===== config.mk =====
export PLATFORM = ihp-sg13g2
export DESIGN_NAME = execution_hazard_controller
export DESIGN_NICKNAME = d
export VERILOG_FILES = /design/src/rtl/pipeline_ctrl_pkg.sv /design/src/rtl/hazard_stage_record.sv /design/src/rtl/execution_hazard_controller.sv
export SDC_FILE = /design/constraint.sdc
export NUM_CORES = 1
export LEC_CHECK = 0
export ABC_AREA = 1
export BUFFER_PORTS_ARGS = -buffer_cell sg13g2_buf_4
export CAP_MARGIN = 20
export CORE_ASPECT_RATIO = 0.5
export CORE_MARGIN = 17
export CORE_UTILIZATION = 28
export CTS_CLUSTER_DIAMETER = 100
export DETAILED_ROUTE_END_ITERATION = 6
export PLACE_DENSITY_LB_ADDON = 0.2
export SYNTH_ARGS = -nofsm -noshare
export SYNTH_HDL_FRONTEND = slang
export SYNTH_SLANG_ARGS = --single-unit

===== constraint.sdc =====
create_clock -name clk -period 4.5 [get_ports clk]
set_input_delay 0.225 -clock clk [delete_from_list [all_inputs] [get_ports clk]]
set_output_delay 0.225 -clock clk [all_outputs]
set_load 0.05 [all_outputs]

===== src/rtl/pipeline_ctrl_pkg.sv =====
// Shared definitions for the EX-stage hazard/forwarding control slice.
package pipeline_ctrl_pkg;

  localparam int REG_AW_DEFAULT = 5;

  // ALU operand source selects
  localparam logic [1:0] FWD_REGFILE = 2'b00;
  localparam logic [1:0] FWD_EXMEM   = 2'b10;
  localparam logic [1:0] FWD_MEMWB   = 2'b01;

  typedef enum logic [1:0] {
    RUN   = 2'd0,
    STALL = 2'd1,
    FLUSH = 2'd2
  } hz_state_e;

endpackage


===== src/rtl/hazard_stage_record.sv =====
// One pipeline stage's hazard record: {valid, RegWrite, MemRead, dest, rs, rt}.
// clear wins over load so a bubble/flush always lands as an all-zero record.
module hazard_stage_record #(
  parameter int W = 18
) (
  input  logic         clk,
  input  logic         reset,
  input  logic         load,
  input  logic         clear,
  input  logic [W-1:0] rec_in,
  output logic [W-1:0] rec_out
);

  logic [W-1:0] rec_d, rec_q;

  // next record: clear to zero, load new, or hold
  always_comb begin
    rec_d = rec_q;
    if (clear)     rec_d = '0;
    else if (load) rec_d = rec_in;
  end

  // record register, synchronous reset
  always_ff @(posedge clk) begin
    if (reset) rec_q <= '0;
    else       rec_q <= rec_d;
  end

  assign rec_out = rec_q;

endmodule


===== src/rtl/execution_hazard_controller.sv =====
// EX-stage hazard control: operand forward selects, load-use / RAW stall,
// taken-branch flush and saturating stall/flush counters. Keeps private
// EX/MEM/WB records so no extra pipeline-register fields are needed.
module execution_hazard_controller
  import pipeline_ctrl_pkg::*;
#(
  parameter int REG_AW = REG_AW_DEFAULT,
  parameter int FWD_EN = 1,
  parameter int CNT_W  = 16
) (
  input  logic              clk,
  input  logic              reset,
  input  logic              id_valid,
  input  logic [REG_AW-1:0] id_rs,
  input  logic [REG_AW-1:0] id_rt,
  input  logic              id_uses_rt,
  input  logic [REG_AW-1:0] id_dest,
  input  logic              id_RegWrite,
  input  logic              id_MemRead,
  input  logic              mem_PCSrc,
  output logic [1:0]        forward_a,
  output logic [1:0]        forward_b,
  output logic              pc_write,
  output logic              ifid_write,
  output logic              idex_bubble,
  output logic              flush_ifid,
  output logic              flush_exmem,
  output logic [CNT_W-1:0]  stall_count,
  output logic [CNT_W-1:0]  flush_count
);

  localparam int NSTG  = 3;              // 0: EX, 1: MEM, 2: WB
  localparam int REC_W = 3 + 3*REG_AW;
  localparam int V_B   = REC_W-1;
  localparam int RW_B  = REC_W-2;
  localparam int MR_B  = REC_W-3;
  localparam logic [CNT_W-1:0] CNT_MAX = {CNT_W{1'b1}};

  // a register match; $0 never matches
  function automatic logic hit(input logic en, input logic [REG_AW-1:0] dest,
                               input logic [REG_AW-1:0] src);
    return en && (dest == src) && (dest != '0);
  endfunction

  // ---------------- stage records ----------------
  logic [NSTG-1:0][REC_W-1:0] stg_in, stg_q;
  logic [NSTG-1:0]            stg_clr;
  logic [REC_W-1:0]           id_rec;

  assign id_rec = id_valid ? {1'b1, id_RegWrite, id_MemRead, id_dest, id_rs, id_rt} : '0;

  // records shift ID->EX->MEM->WB; bubble clears EX, flush clears MEM
  always_comb begin
    stg_in[0]  = id_rec;
    stg_in[1]  = stg_q[0];
    stg_in[2]  = stg_q[1];
    stg_clr[0] = idex_bubble;
    stg_clr[1] = flush_exmem;
    stg_clr[2] = 1'b0;
  end

  for (genvar g = 0; g < NSTG; g++) begin : g_rec
    hazard_stage_record #(.W(REC_W)) u_rec (
      .clk     (clk),
      .reset   (reset),
      .load    (1'b1),
      .clear   (stg_clr[g]),
      .rec_in  (stg_in[g]),
      .rec_out (stg_q[g])
    );
  end

  logic              ex_v, ex_rw, ex_mr, mem_rw, wb_rw;
  logic [REG_AW-1:0] ex_dest, ex_rs, ex_rt, mem_dest, wb_dest;

  assign ex_v     = stg_q[0][V_B];
  assign ex_rw    = stg_q[0][RW_B];
  assign ex_mr    = stg_q[0][MR_B];
  assign ex_dest  = stg_q[0][3*REG_AW-1:2*REG_AW];
  assign ex_rs    = stg_q[0][2*REG_AW-1:REG_AW];
  assign ex_rt    = stg_q[0][REG_AW-1:0];
  assign mem_rw   = stg_q[1][RW_B];
  assign mem_dest = stg_q[1][3*REG_AW-1:2*REG_AW];
  assign wb_rw    = stg_q[2][RW_B];
  assign wb_dest  = stg_q[2][3*REG_AW-1:2*REG_AW];

  logic unused_fields;
  assign unused_fields = ^{stg_q[1][V_B], stg_q[1][MR_B], stg_q[1][2*REG_AW-1:0],
                           stg_q[2][V_B], stg_q[2][MR_B], stg_q[2][2*REG_AW-1:0]};

  // ---------------- forwarding ----------------
  // EX/MEM result is newer than MEM/WB, so it takes priority
  always_comb begin
    forward_a = FWD_REGFILE;
    forward_b = FWD_REGFILE;
    if (FWD_EN != 0 && ex_v) begin
      if (hit(mem_rw, mem_dest, ex_rs))     forward_a = FWD_EXMEM;
      else if (hit(wb_rw, wb_dest, ex_rs))  forward_a = FWD_MEMWB;
      if (hit(mem_rw, mem_dest, ex_rt))     forward_b = FWD_EXMEM;
      else if (hit(wb_rw, wb_dest, ex_rt))  forward_b = FWD_MEMWB;
    end
  end

  // ---------------- hazard detect ----------------
  hz_state_e state_d, state_q;
  logic      dep_ex_ld, dep_ex_wr, dep_mem_wr, hazard, take_br;

  assign dep_ex_ld  = hit(ex_mr, ex_dest, id_rs)  || (id_uses_rt && hit(ex_mr, ex_dest, id_rt));
  assign dep_ex_wr  = hit(ex_rw, ex_dest, id_rs)  || (id_uses_rt && hit(ex_rw, ex_dest, id_rt));
  assign dep_mem_wr = hit(mem_rw, mem_dest, id_rs) || (id_uses_rt && hit(mem_rw, mem_dest, id_rt));

  // WB is not checked: the register file writes before it reads.
  // The cycle after a flush holds only flushed records, so nothing can hazard.
  assign hazard  = id_valid && (state_q != FLUSH) &&
                   ((FWD_EN != 0) ? dep_ex_ld : (dep_ex_wr || dep_mem_wr));
  assign take_br = mem_PCSrc && (state_q != FLUSH);

  // control outputs: flush beats stall
  always_comb begin
    pc_write    = 1'b1;
    ifid_write  = 1'b1;
    idex_bubble = 1'b0;
    flush_ifid  = 1'b0;
    flush_exmem = 1'b0;
    if (take_br) begin
      idex_bubble = 1'b1;
      flush_ifid  = 1'b1;
      flush_exmem = 1'b1;
    end else if (hazard) begin
      pc_write    = 1'b0;
      ifid_write  = 1'b0;
      idex_bubble = 1'b1;
    end
  end

  // ---------------- state and counters ----------------
  logic [CNT_W-1:0] stall_cnt_d, stall_cnt_q, flush_cnt_d, flush_cnt_q;

  // next state and saturating counter updates
  always_comb begin
    if (take_br)     state_d = FLUSH;
    else if (hazard) state_d = STALL;
    else             state_d = RUN;
    stall_cnt_d = stall_cnt_q;
    flush_cnt_d = flush_cnt_q;
    if (!pc_write && stall_cnt_q != CNT_MAX) stall_cnt_d = stall_cnt_q + CNT_W'(1);
    if (take_br && flush_cnt_q != CNT_MAX)   flush_cnt_d = flush_cnt_q + CNT_W'(1);
  end

  // FSM state and counters, synchronous reset back to RUN
  always_ff @(posedge clk) begin
    if (reset) begin
      state_q     <= RUN;
      stall_cnt_q <= '0;
      flush_cnt_q <= '0;
    end else begin
      state_q     <= state_d;
      stall_cnt_q <= stall_cnt_d;
      flush_cnt_q <= flush_cnt_d;
    end
  end

  assign stall_count = stall_cnt_q;
  assign flush_count = flush_cnt_q;

endmodule

# Word-level counts from Yosys, hierarchy flattened
# Cells that the tools add are included.
[totals] inputBits=22 latchBits=0 rom_bits=0 regBits=86 word_cells=61 memories=0 mem_bits_rw=0
[classes] n_shift=0 eq_ne=9 reduce_logical=27 div_mod_pow=0 order_cmp=0 mul=0 mux=14 addsub=2 n_bitwise=1
[op_table] operator="16-bit by 1-bit adder with 16-bit output (second input constant)" count=2
[op_table] operator="16-bit != test (second input constant)" count=2
[op_table] operator="5-bit equality test" count=6
[op_table] operator="1-bit logical AND" count=18
[op_table] operator="18-bit 2-to-1 mux" count=1
[op_table] operator="5-bit nonzero test" count=3
[op_table] operator="2-bit 2-to-1 mux" count=5
[op_table] operator="1-bit 2-to-1 mux" count=8
[op_table] operator="2-bit OR reduction" count=3
[op_table] operator="3-bit OR reduction" count=1
[op_table] operator="2-bit != test (second input constant)" count=1
[op_table] operator="1-bit logical NOT" count=1
[op_table] operator="1-bit logical OR" count=1
[op_table] operator="1-bit inverter" count=1

# Logic depth before layout (Yosys ltp)
# Gate-level depths: netlist (run 1).
[logic_depth] word_depth=10 depth_mapped=12 ltp_nobuf=11

# By module
# Synthesis (run 1) repeated with hierarchy kept, for this count alone.
[unflattened] hier_cells=758 hier_area_um2=10156.8
[modules_own_cells] module="hazard_stage_record" area_per_inst_um2=1897.9 instances=3 cells_per_inst=133
[modules_own_cells] module="execution_hazard_controller" area_per_inst_um2=4463.2 instances=1 cells_per_inst=359

# Worst setup path after synthesis (run 1)
# No wires, ideal clock.
[synth_timing] path_type="register to register" start="reg flush_cnt_q[2], in the netlist flush_count[2]" end="reg flush_cnt_q[0], in the netlist flush_count[0]" stages_incl_launch_ff=13 synth_period_minus_slack_ns=1.734 setup_slack_ns=2.766 arrival_time_ns=1.610 setup_time_ns=0.124 path_cell_list="dfrbpq_1 -> inv_1 -> nor3_2 -> nand4_1 -> nor3_2 -> nand4_1 -> nor3_2 -> nand3_1 -> buf_4 -> buf_4 -> nand2_1 -> nand2_1 -> a21oi_1"
[synth_between] elab_chain_cells=2
[synth_lines] element="from (decl)" line="execution_hazard_controller.sv:137" rtl="logic [CNT_W-1:0] stall_cnt_d, stall_cnt_q, flush_cnt_d, flush_cnt_q;"
[synth_lines] element="from (signal assigned)" line="execution_hazard_controller.sv:159" rtl="flush_cnt_q <= flush_cnt_d;"
[synth_lines] element="16-bit != test" line="execution_hazard_controller.sv:147" rtl="if (take_br && flush_cnt_q != CNT_MAX) flush_cnt_d = flush_cnt_q + CNT_W'(1);"
[synth_lines] element="1-bit logical AND" line="execution_hazard_controller.sv:147"
# Every way passes these cells.
# A chain may end at the register's enable or synchronous reset.

# Worst setup path after layout (run 1)
[layout_timing] start="reg flush_cnt_q[1], in the netlist flush_count[1]" end="reg flush_cnt_q[6], in the netlist flush_count[6]"
[layout_between] elab_chain_cells=2
[layout_lines] element="parallel branches: the longest is 2 deep, another holds 16-bit by 1-bit adder with 16-bit output"
# Several ways; the timed one is not identified.

==> results.py, run 1 <==
metrics = {
    "outcome": {
        "outcome": "complete, but fails checks",
        "failed_checks": "fanout limit",
    },
    "clock_network": {
        "cts_buffers": 17,
        "ctsRootBufferMaster": "buf_8",
        "post_cts_resized": 0,
        "cts_sinks": 64,
        "clock_latency_ps": 290,
        "postCtsHoldBufs": 0,
        "cts_buffer_depth": 2,
        "cts_tree": "done",
        "path_clk_slew_ps": 30,
        "htree_levels": 4,
        "cts_setup_buffers": 0,
    },
    "synth": {
        "yosys_warnings": 1,
        "synth_top_cell_by_area": "dfrbpq_1",
        "ys_seq_area_share_pct": 52.1,
        "yosysMostFrequentCell": "dfrbpq_1",
        "synth.avg_cell_area_um2": 15.3,
        "ys_top_cells_by_area": "dfrbpq_1 52%, nand2_1 6.6%, nor2_1 6.5%",
        "synth_cell_type_count": 25,
        "synth_common_cells": "64 x dfrbpq_1, 55 x nand2_1, 54 x nor2_1",
        "synthFlopType": "dfrbpq_1",
        "syn_area_um2": 6020,
        "synth-seq-cells": 64,
        "syn_inst": 393,
        "yosys.area.top_type_share_pct": 52.1,
    },
    "worst_setup_path": {
        "worstSetupEndpointType": "register",
        "crit_chain": "nand2_2 > nor3_2 > nand4_1 > nor3_2 > nand4_1 > nor3_2 > nand3_1 > buf_1 > buf_1 > buf_1 > nand2_1 > nand2_1 > a21oi_1",
        "arrival_ps": 2350,
        "regToRegEndpoint": "flush_count[6]",
        "r2r-start": "flush_count[1]",
        "cp_slowest_cell": "nand4_1",
        "critical_path_class": "reg -> reg",
        "cpPeakStageDelay_ps": 240,
        "path_max_fanout": 6,
        "r2r_slack_ps": 2320,
        "cp.required_ps": 4670,
        "worst_r2r_path_depth": 13,
        "startpoint_type": "register",
    },
    "timing": {
        "final-setup-viol-count": 0,
        "tightest_slew_ps": 336,
        "finalHoldViolations": 0,
        "skew_ps": 5.97,
        "min_period_ps": 2180,
        "fin_tns_setup_ps": 0,
        "fin_crit_sh_pct": 48.5,
        "slew_viol_final": 0,
        "rsz0062_at_grt": "no",
        "relSlewSlack_pct": 86.6,
        "timing.hold.ws_ps": 81.7,
        "worst_slack_ps": 2320,
        "drv_fanout": 1,
        "fmax_mhz": 459,
    },
    "detailed_routing": {
        "drt-pass1-iter-count": 4,
        "routed_wl_mm": 11.3,
        "wl_per_cell_um": 21.1,
        "drtIter0Drc": 119,
        "remaining_drc_errors": 0,
        "routed-via-count": 2636,
        "viasPerCell": 4.93,
        "antenna_left": 0,
    },
    "grt": {
        "grt_antenna_before_repair": 0,
        "grt_usage_pct": 4.76,
        "grt_max_degree": 17,
        "grt_pass1_wl_mm": 17.9,
        "grt.overflow.total": 0,
        "grt_pass1_vias": 2774,
    },
    "place": {
        "place_area_um2": 7320,
        "place.gp.congestion": 0.452,
        "port_buffers": 62,
        "dp_hpwl_mm": 9.10,
        "pre_cts_ws_ps": 2310,
    },
    "hold_path": {
        "min_path_cells": 2,
        "hp-class": "in -> reg",
        "min_from": "id_dest[4]",
        "min_to": "g_rec[0].u_rec.rec_out[14]",
    },
    "floorplanning": {
        "dieArea_um2": 33200,
        "pin_count": 63,
        "core.rowCount": 26,
        "nWellTaps": 0,
        "die_w_um": 241,
        "die_y_um": 138,
        "start_util_pct": 29.6,
        "coreArea_um2": 20300,
    },
    "power": {
        "powerDensity_nw_per_um2": 196,
        "ir_drop_mv": 3.11,
        "p_leak_nw": 813,
    },
    "final_layout": {
        "area_delta_synth_final_pct": 34.1,
        "seq_area_um2": 3140,
        "multi_input_area_um2": 2470,
        "diodes": 0,
        "drive_above_1_share_pct": 17.4,
        "n_fill_cell": 1272,
        "design_area_um2": 8070,
        "nNetsFinal": 559,
    },
    "job": {
        "cap_violations": 0,
    },
}
[final cells by class]
type                       instances  area share, %
clock buffer                      17           9.29
tie                               64           5.76
timing repair buffer              76           12.4
sequential                        64           38.8
multi-input combinational        268           30.6
inverter                          46           3.15
[registers in the layout, summed over array words and instances, names as in the netlist]
register / cells
state_q: 2
g_rec.u_rec.rec_out: 30
stall_count: 16
flush_count: 16
[power breakdown]
part | total, mW | internal (mW) | switching (mW)
Sequential | 0.788 | 0.783 | 0.00553
Clock | 0.730 | 0.531 | 0.199
Combinational | 0.0653 | 0.0271 | 0.0382
[worst max-delay path, delay by kind of cell (launching register included)]
| kind | cells | cell delay, ps |
|---|---|---|
| AO/OA/AOI/OAI | 1 | 60 |
| flip-flops | 1 | 220 |
| buffers and inverters | 3 | 430 |
| AND/OR/NAND/NOR | 9 | 1340 |
[worst max path at each step]
| stage | start | to | slack, ps | depth (start not counted) |
|---|---|---|---|---|
| finish | flush_count[1] | flush_count[6] | 2320 | 13 |
| CTS | flush_count[1] | flush_count[6] | 2310 | 13 |
| floorplan | flush_count[2] | flush_count[0] | 2770 | 12 |
| global placement | flush_count[1] | flush_count[6] | 2340 | 13 |
| detailed placement | flush_count[1] | flush_count[6] | 2310 | 13 |
| global route | flush_count[1] | flush_count[6] | 2010 | 13 |
[stage by stage]
stage | instances | total power, mW | util (%)
floorplan | 456 | 0.834 | -
global placement | 518 | 0.860 | 36.0
detailed placement | 518 | 0.860 | 36.0
CTS | 535 | 1.60 | 39.7
global route | 535 | 1.63 | 39.7
finish | 535 | 1.58 | 39.7
[cell usage in the layout (no fill, tap or decap)]
cell,synthesis,routed
and2_1,5,5
nand3_1,34,34
nand2_1,55,55
nor3_2,6,6
a22oi_1,4,4
nand4_1,9,9
buf_4,5,62
buf_8,1,1
nor2_1,54,54
inv_1,44,44
xnor2_1,22,22
a21oi_1,23,23
nor2b_1,19,19
buf_1,8,14
buf_16,0,16
a21o_1,1,1
dfrbpq_1,64,64
nor3_1,11,11
inv_2,2,2
o21ai_1,7,7
nand2_2,6,6
nand2b_1,5,5
a221oi_1,1,1
tiehi,1,64
nor4_1,2,2
xor2_1,4,4
[cells by family after synthesis]
group / after synthesis / synth area share (%)
AND/OR/NAND/NOR: 206 / 29.0
flip-flops: 64 / 52.1
buffers and inverters: 60 / 6.79
AO/OA/AOI/OAI: 36 / 5.70
XOR/XNOR: 26 / 6.27
other: 1 / 0.121
[metal layers]
| metal | share of wire, % | global-route usage, % | up-vias | wire length (um) |
|---|---|---|---|---|
| Metal1 | - | - | 1541 | - |
| Metal2 | 59 | 12.0 | 1077 | 6600 |
| Metal3 | 41 | 7.54 | 18 | 4620 |
| Metal4 | 0.42 | 0 | 0 | 47 |
| Metal5 | 0 | 0 | - | 0 |
No activity file was read; power rests on OpenSTA's default activity.
==> run 2, diff against run 1 <==
--- a/config.mk
+++ b/config.mk
@@ -5,7 +5,7 @@
 export SDC_FILE = /design/constraint.sdc
 export NUM_CORES = 1
 export LEC_CHECK = 0
-export ABC_AREA = 1
+export ABC_AREA = 0
 export BUFFER_PORTS_ARGS = -buffer_cell sg13g2_buf_4
 export CAP_MARGIN = 20
 export CORE_ASPECT_RATIO = 0.5
==> constraint.sdc (replaced) <==
create_clock -name clk -period 2.1 [get_ports clk]
set_input_delay 0.105 -clock clk [delete_from_list [all_inputs] [get_ports clk]]
set_output_delay 0.105 -clock clk [all_outputs]
set_load 0.05 [all_outputs]
==> run 2 against run 1 <==
Net effect:
- the flow still finishes with violations (fanout limit)
- register-to-register slack got worse by 1700 ps
- synthesized cell count fell by 11%
- clock skew rose by 2.9 ps
- final cell count fell by 4.9%
- via count fell by 0.83%
- hold slack got worse by 28 ps
- power rose by 110%
- cell area rose by 3.0%
- combinational power rose by 120%
- critical path depth fell by 5
- die area fell by 0.68%
- critical endpoint is now pc_write
- largest power group unchanged
==> results.py, run 2 <==
metrics = {
    "timing": {
        "fin_crit_sh_pct": 76.1,
        "worst_slack_ps": 502,
        "min_period_ps": 1600,
        "slew_viol_final": 0,
        "tightest_slew_ps": 428,
        "skew_ps": 8.85,
        "rsz0062_at_grt": "no",
        "relSlewSlack_pct": 82.9,
        "finalHoldViolations": 0,
        "timing.hold.ws_ps": 53.2,
        "fmax_mhz": 626,
        "final-setup-viol-count": 0,
        "drv_fanout": 1,
        "fin_tns_setup_ps": 0,
    },
    "power": {
        "ir_drop_mv": 7.01,
        "pwr-share-clk_pct": 46.2,
        "p_int_mw": 2.88,
        "p_sw_share_pct": 15.2,
        "p_comb_share_pct": 4.2,
        "powerDensity_nw_per_um2": 409,
        "seq_power_share_pct": 49.6,
        "p_leak_nw": 796,
        "power.switching_mw": 0.517,
        "power_mw": 3.40,
    },
    "hold_path": {
        "hp-class": "in -> reg",
        "min_to": "state_q[1]",
        "min_from": "mem_PCSrc",
        "min_path_cells": 3,
    },
    "worst_setup_path": {
        "startpoint_type": "input pin",
        "regToRegEndpoint": "stall_count[4]",
        "cpPeakStageDelay_ps": 370,
        "arrival_ps": 1490,
        "path_max_fanout": 7,
        "worst_r2r_path_depth": 5,
        "r2r-start": "g_rec[0].u_rec.rec_out[10]",
        "cp.required_ps": 2000,
        "crit_chain": "dlygate4sd3_1 > buf_4 > xor2_1 > nor4_1 > a22oi_1 > nand2b_1 > nand2b_1 > buf_4",
        "worstSetupEndpointType": "output port",
        "critical_path_class": "in -> out",
        "cp_slowest_cell": "dlygate4sd3_1",
        "r2r_slack_ps": 600,
    },
    "detailed_routing": {
        "routed-via-count": 2614,
        "remaining_drc_errors": 0,
        "drtIter0Drc": 91,
        "wl_per_cell_um": 22.2,
        "drt-pass1-iter-count": 4,
        "antenna_left": 0,
        "routed_wl_mm": 11.3,
        "viasPerCell": 5.14,
    },
    "clock_network": {
        "cts_sinks": 64,
        "ctsRootBufferMaster": "buf_8",
        "cts_tree": "done",
        "cts_buffer_depth": 2,
        "clock_latency_ps": 290,
        "post_cts_resized": 0,
        "cts_setup_buffers": 0,
        "path_clk_slew_ps": 30,
        "cts_buffers": 17,
        "htree_levels": 4,
        "postCtsHoldBufs": 17,
    },
    "synth": {
        "ys_seq_area_share_pct": 52.6,
        "syn_area_um2": 5970,
        "yosys.area.top_type_share_pct": 52.6,
        "ys_top_cells_by_area": "dfrbpq_1 53%, xor2_1 6.6%, nor2_1 5.2%",
        "synth_common_cells": "64 x dfrbpq_1, 43 x nor2_1, 35 x inv_1",
        "syn_inst": 351,
        "synth_top_cell_by_area": "dfrbpq_1",
        "synth.avg_cell_area_um2": 17.0,
        "synth-seq-cells": 64,
        "yosysMostFrequentCell": "dfrbpq_1",
        "yosys_warnings": 1,
        "synth_cell_type_count": 34,
        "synthFlopType": "dfrbpq_1",
    },
    "grt": {
        "grt_pass1_wl_mm": 17.7,
        "grt.overflow.total": 0,
        "grt_max_degree": 17,
        "grt_antenna_before_repair": 0,
        "grt_pass1_vias": 2831,
        "grt_usage_pct": 4.70,
    },
    "floorplanning": {
        "dieArea_um2": 33000,
        "die_y_um": 137,
        "pin_count": 63,
        "die_w_um": 240,
        "start_util_pct": 29.5,
        "coreArea_um2": 20200,
        "nWellTaps": 0,
        "core.rowCount": 26,
    },
    "place": {
        "place.gp.congestion": 0.466,
        "pre_cts_ws_ps": 588,
        "port_buffers": 62,
        "dp_hpwl_mm": 8.82,
    },
    "final_layout": {
        "area_delta_synth_final_pct": 39.3,
        "diodes": 0,
        "final_cell_mix": "64 x dfrbpq_1, 64 x tiehi, 62 x buf_4",
        "drive_above_1_share_pct": 16.7,
        "finish.utilization_pct": 41.1,
        "largest_reg_flops": 30,
        "nNetsFinal": 533,
    },
    "job": {
        "cap_violations": 0,
    },
    "outcome": {
        "failed_checks": "fanout limit",
        "outcome": "complete, but fails checks",
    },
}
run 2: cell types whose count changed in the layout (fill, tap and decap cells not counted), moves of 8 or more:
cell	previous run	this run
a21oi_1	23	15
xor2_1	4	27
o21ai_1	7	16
mux2_1	0	9
nor4_1	2	12
nand3_1	34	11
xnor2_1	22	8
and2_1	5	14
inv_1	44	35
dlygate4sd3_1	0	17
nor2_1	54	43
or3_1	0	10
nand2_1	55	10
run 2: through the flow:
step / cell area [um2] / std cells
3_5_place_dp: 7280 / 475
2_1_floorplan: 6420 / 414
4_1_cts: 8310 / 509
3_3_place_gp: 7280 / 475
5_1_grt: 8310 / 509
6_report: 8310 / 509
run 2: layout make-up:
cell class | count | area (um2)
Fill cell | 1265 | 11900
Sequential cell | 64 | 3140
Multi-Input combinational cell | 236 | 2490
Timing Repair Buffer | 93 | 1280
Clock buffer | 17 | 749
Tie cell | 64 | 464
Inverter | 35 | 191
run 2: power by group through the flow:
stage / Combinational, mW / Clock (mW) / Sequential [mW]
3_5_place_dp: 0.123 / 0 / 1.70
4_1_cts: 0.143 / 1.60 / 1.69
5_1_grt: 0.159 / 1.65 / 1.69
2_1_floorplan: 0.0707 / 0 / 1.70
3_3_place_gp: 0.123 / 0 / 1.70
6_report: 0.144 / 1.57 / 1.68
run 2: cell families after synthesis:
group           synth area share (%)
compound gates                  5.35
buf+inv                         5.57
mux                             2.74
simple gates                    25.2
xor+xnor                        8.52
flops                           52.6
other cells                    0.122
run 2: critical path, delay by kind of cell:
family	cells	cell delay, ps
xor+xnor	1	90
simple gates	3	490
compound gates	1	220
buf+inv	3	580
run 2: worst max-delay path by stage:
stage | to | from | depth (start not counted) | slack (ps)
global placement | g_rec[0].u_rec.rec_out[1] | g_rec[0].u_rec.rec_out[10] | 6 | 610
detailed placement | g_rec[0].u_rec.rec_out[6] | g_rec[0].u_rec.rec_out[10] | 6 | 590
CTS | pc_write | id_rt[0] | 8 | 490
floorplan | pc_write | g_rec[0].u_rec.rec_out[10] | 8 | 570
finish | pc_write | id_rt[4] | 8 | 500
global route | pc_write | id_rt[4] | 8 | 350
run 2: metal layers:
metal,global-route usage [%],up-vias,share of wire (%),wire [um]
Metal5,0,-,0,0
Metal4,0,0,0.46,52
Metal3,7.10,15,39,4460
Metal2,12.3,1114,60,6790
Metal1,-,1485,-,-
==> run 3, diff against run 2 <==
==> constraint.sdc (replaced) <==
create_clock -name clk -period 1.5 [get_ports clk]
set_input_delay 0.075 -clock clk [delete_from_list [all_inputs] [get_ports clk]]
set_output_delay 0.075 -clock clk [all_outputs]
set_load 0.05 [all_outputs]
==> run 3 against run 2 <==
Net effect:
- the run still ends with fanout limit unresolved
- critical path depth grew 2
- clock-buffer cell count is the same
- global-route usage is essentially flat
- sequential power grew 40%
- largest power group unchanged
- register-to-register slack lost 490 ps
- combinational power grew 46%
- routed wire length shrank 1.8%
- critical endpoint is now stall_count[3]
- hold slack lost 19 ps
- power grew 40%
==> results.py, run 3 (synthesis gave the netlist of run 2 again) <==
metrics = {
    "outcome": {
        "outcome": "complete, but fails checks",
        "failed_checks": "fanout limit",
    },
    "final_layout": {
        "multi_input_area_um2": 2540,
        "finish.utilization_pct": 42.0,
        "n_fill_cell": 1249,
        "diodes": 0,
        "nNetsFinal": 547,
        "final_cell_mix": "64 x tiehi, 64 x buf_4, 60 x dfrbpq_1",
        "area_delta_synth_final_pct": 42.4,
        "drive_above_1_share_pct": 18.9,
        "seq_area_um2": 3140,
        "largest_reg_flops": 30,
    },
    "floorplanning": {
        "coreArea_um2": 20200,
        "dieArea_um2": 33000,
        "pin_count": 63,
        "die_y_um": 137,
        "start_util_pct": 29.5,
        "nWellTaps": 0,
        "die_w_um": 240,
        "core.rowCount": 26,
    },
    "timing": {
        "relSlewSlack_pct": 89.1,
        "finalHoldViolations": 0,
        "min_period_ps": 1430,
        "worst_slack_ps": 72.5,
        "final-setup-viol-count": 0,
        "tightest_slew_ps": 274,
        "fin_crit_sh_pct": 95.2,
        "skew_ps": 7.31,
        "drv_fanout": 1,
        "fmax_mhz": 701,
        "slew_viol_final": 0,
        "fin_tns_setup_ps": 0,
    },
    "clock_network": {
        "htree_levels": 4,
        "cts_tree": "done",
        "ctsRootBufferMaster": "buf_8",
        "cts_buffer_depth": 2,
        "cts_sinks": 64,
        "clock_latency_ps": 290,
        "path_clk_slew_ps": 30,
        "cts_buffers": 17,
    },
    "hold_path": {
        "hp-class": "in -> reg",
    },
    "place": {
        "place.gp.congestion": 0.473,
        "port_buffers": 62,
        "pre_cts_ws_ps": 96.9,
        "dp_hpwl_mm": 8.57,
    },
    "power": {
        "p_leak_nw": 788,
        "powerDensity_nw_per_um2": 559,
        "ir_drop_mv": 5.47,
    },
    "detailed_routing": {
        "viasPerCell": 5.07,
        "wl_per_cell_um": 21.2,
        "drtIter0Drc": 143,
        "antenna_left": 0,
        "routed_wl_mm": 11.1,
        "routed-via-count": 2650,
        "remaining_drc_errors": 0,
        "drt-pass1-iter-count": 4,
    },
    "grt": {
        "grt_antenna_before_repair": 0,
        "grt_pass1_vias": 2835,
        "grt.overflow.total": 0,
        "grt_pass1_wl_mm": 17.9,
        "grt_max_degree": 17,
        "grt_usage_pct": 4.71,
    },
    "worst_setup_path": {
        "worstSetupEndpointType": "register",
        "cpPeakStageDelay_ps": 380,
        "path_max_fanout": 7,
        "cp_slowest_cell": "dlygate4sd3_1",
        "cp.required_ps": 1670,
        "crit_chain": "dlygate4sd3_1 > buf_4 > xor2_1 > nor4_2 > a22oi_1 > buf_4 > buf_1 > buf_2 > nor4_2 > mux2_1",
        "r2r-start": "g_rec[0].u_rec.rec_out[10]",
        "regToRegEndpoint": "stall_count[3]",
        "worst_r2r_path_depth": 8,
        "worstSetupEndpoint": "stall_count[3]",
        "r2r_slack_ps": 110,
        "startpoint_type": "input pin",
        "critical_path_class": "in -> reg",
        "startpoint": "id_rt[4]",
        "arrival_ps": 1600,
    },
    "job": {
        "cap_violations": 0,
    },
}
==> run 3: changes by cell type in the layout (fill, tap and decap cells not counted), sizes merged <==
| cell | before | now |
|---|---|---|
| dlygate4sd3 | 17 | 18 |
| buf | 93 | 106 |
==> run 3: how the worst min path moves through the flow <==
stage	cells past startpoint	endpoint	from	slack [ps]
final	3	state_q[1]	mem_PCSrc	30
after global routing	3	state_q[1]	mem_PCSrc	40
after CTS	3	state_q[1]	mem_PCSrc	30
after detailed placement	3	g_rec[0].u_rec.rec_out[11]	id_dest[1]	230
after global placement	3	g_rec[0].u_rec.rec_out[11]	id_dest[1]	220
after floorplan	2	g_rec[0].u_rec.rec_out[0]	id_rt[0]	160
==> run 3: report_power, final <==
group	switching [mW]	internal [mW]
combinational	0.109	0.101
sequential	0.0159	2.34
clock	0.588	1.59
==> run 3: timing repair <==
item | in CTS | in global routing
pin swaps | 1 | 2
setup endpoints to repair | 3 | 26
hold endpoints to repair | 21 | 0
hold buffers | 18 | 0
setup buffers | 8 | 2
gates resized for setup | 0 | 9
==> run 3: stage by stage <==
step / hold WS (ps) / power (mW) / instance area (um2) / cells
6_report: 33.9 / 4.75 / 8490 / 523
5_1_grt: 41.1 / 4.90 / 8490 / 523
4_1_cts: 32.0 / 4.80 / 8410 / 521
3_5_place_dp: 227 / 2.55 / 7320 / 479
3_3_place_gp: 225 / 2.55 / 7320 / 479
2_1_floorplan: 159 / 2.48 / 6420 / 414
==> run 3: routing by layer <==
| metal | global-route usage, % | vias to the layer above | wire length [um] | share of wire (%) |
|---|---|---|---|---|
| Metal1 | - | 1512 | - | - |
| Metal2 | 12.2 | 1126 | 6610 | 60 |
| Metal3 | 7.20 | 12 | 4420 | 40 |
| Metal4 | 0 | 0 | 70 | 0.63 |
| Metal5 | 0 | - | 0 | 0 |
==> run 3: worst max-delay path: cells and delay by family <==
| family | cells | cell delay [ps] |
|---|---|---|
| muxes | 1 | 190 |
| xor gates and xnor gates | 1 | 100 |
| and+or+nand+nor | 2 | 310 |
| AOI/OAI and AO/OA | 1 | 90 |
| buffers and inverters | 5 | 850 |
==> run 3: layout make-up <==
cell class              count  area share [%]
inverters                  35            2.24
tie cells                  64            5.47
flip-flops and latches     64            37.0
clock buffers              17            8.82
repair buffers            107            16.6
multi-input cells         236            29.9
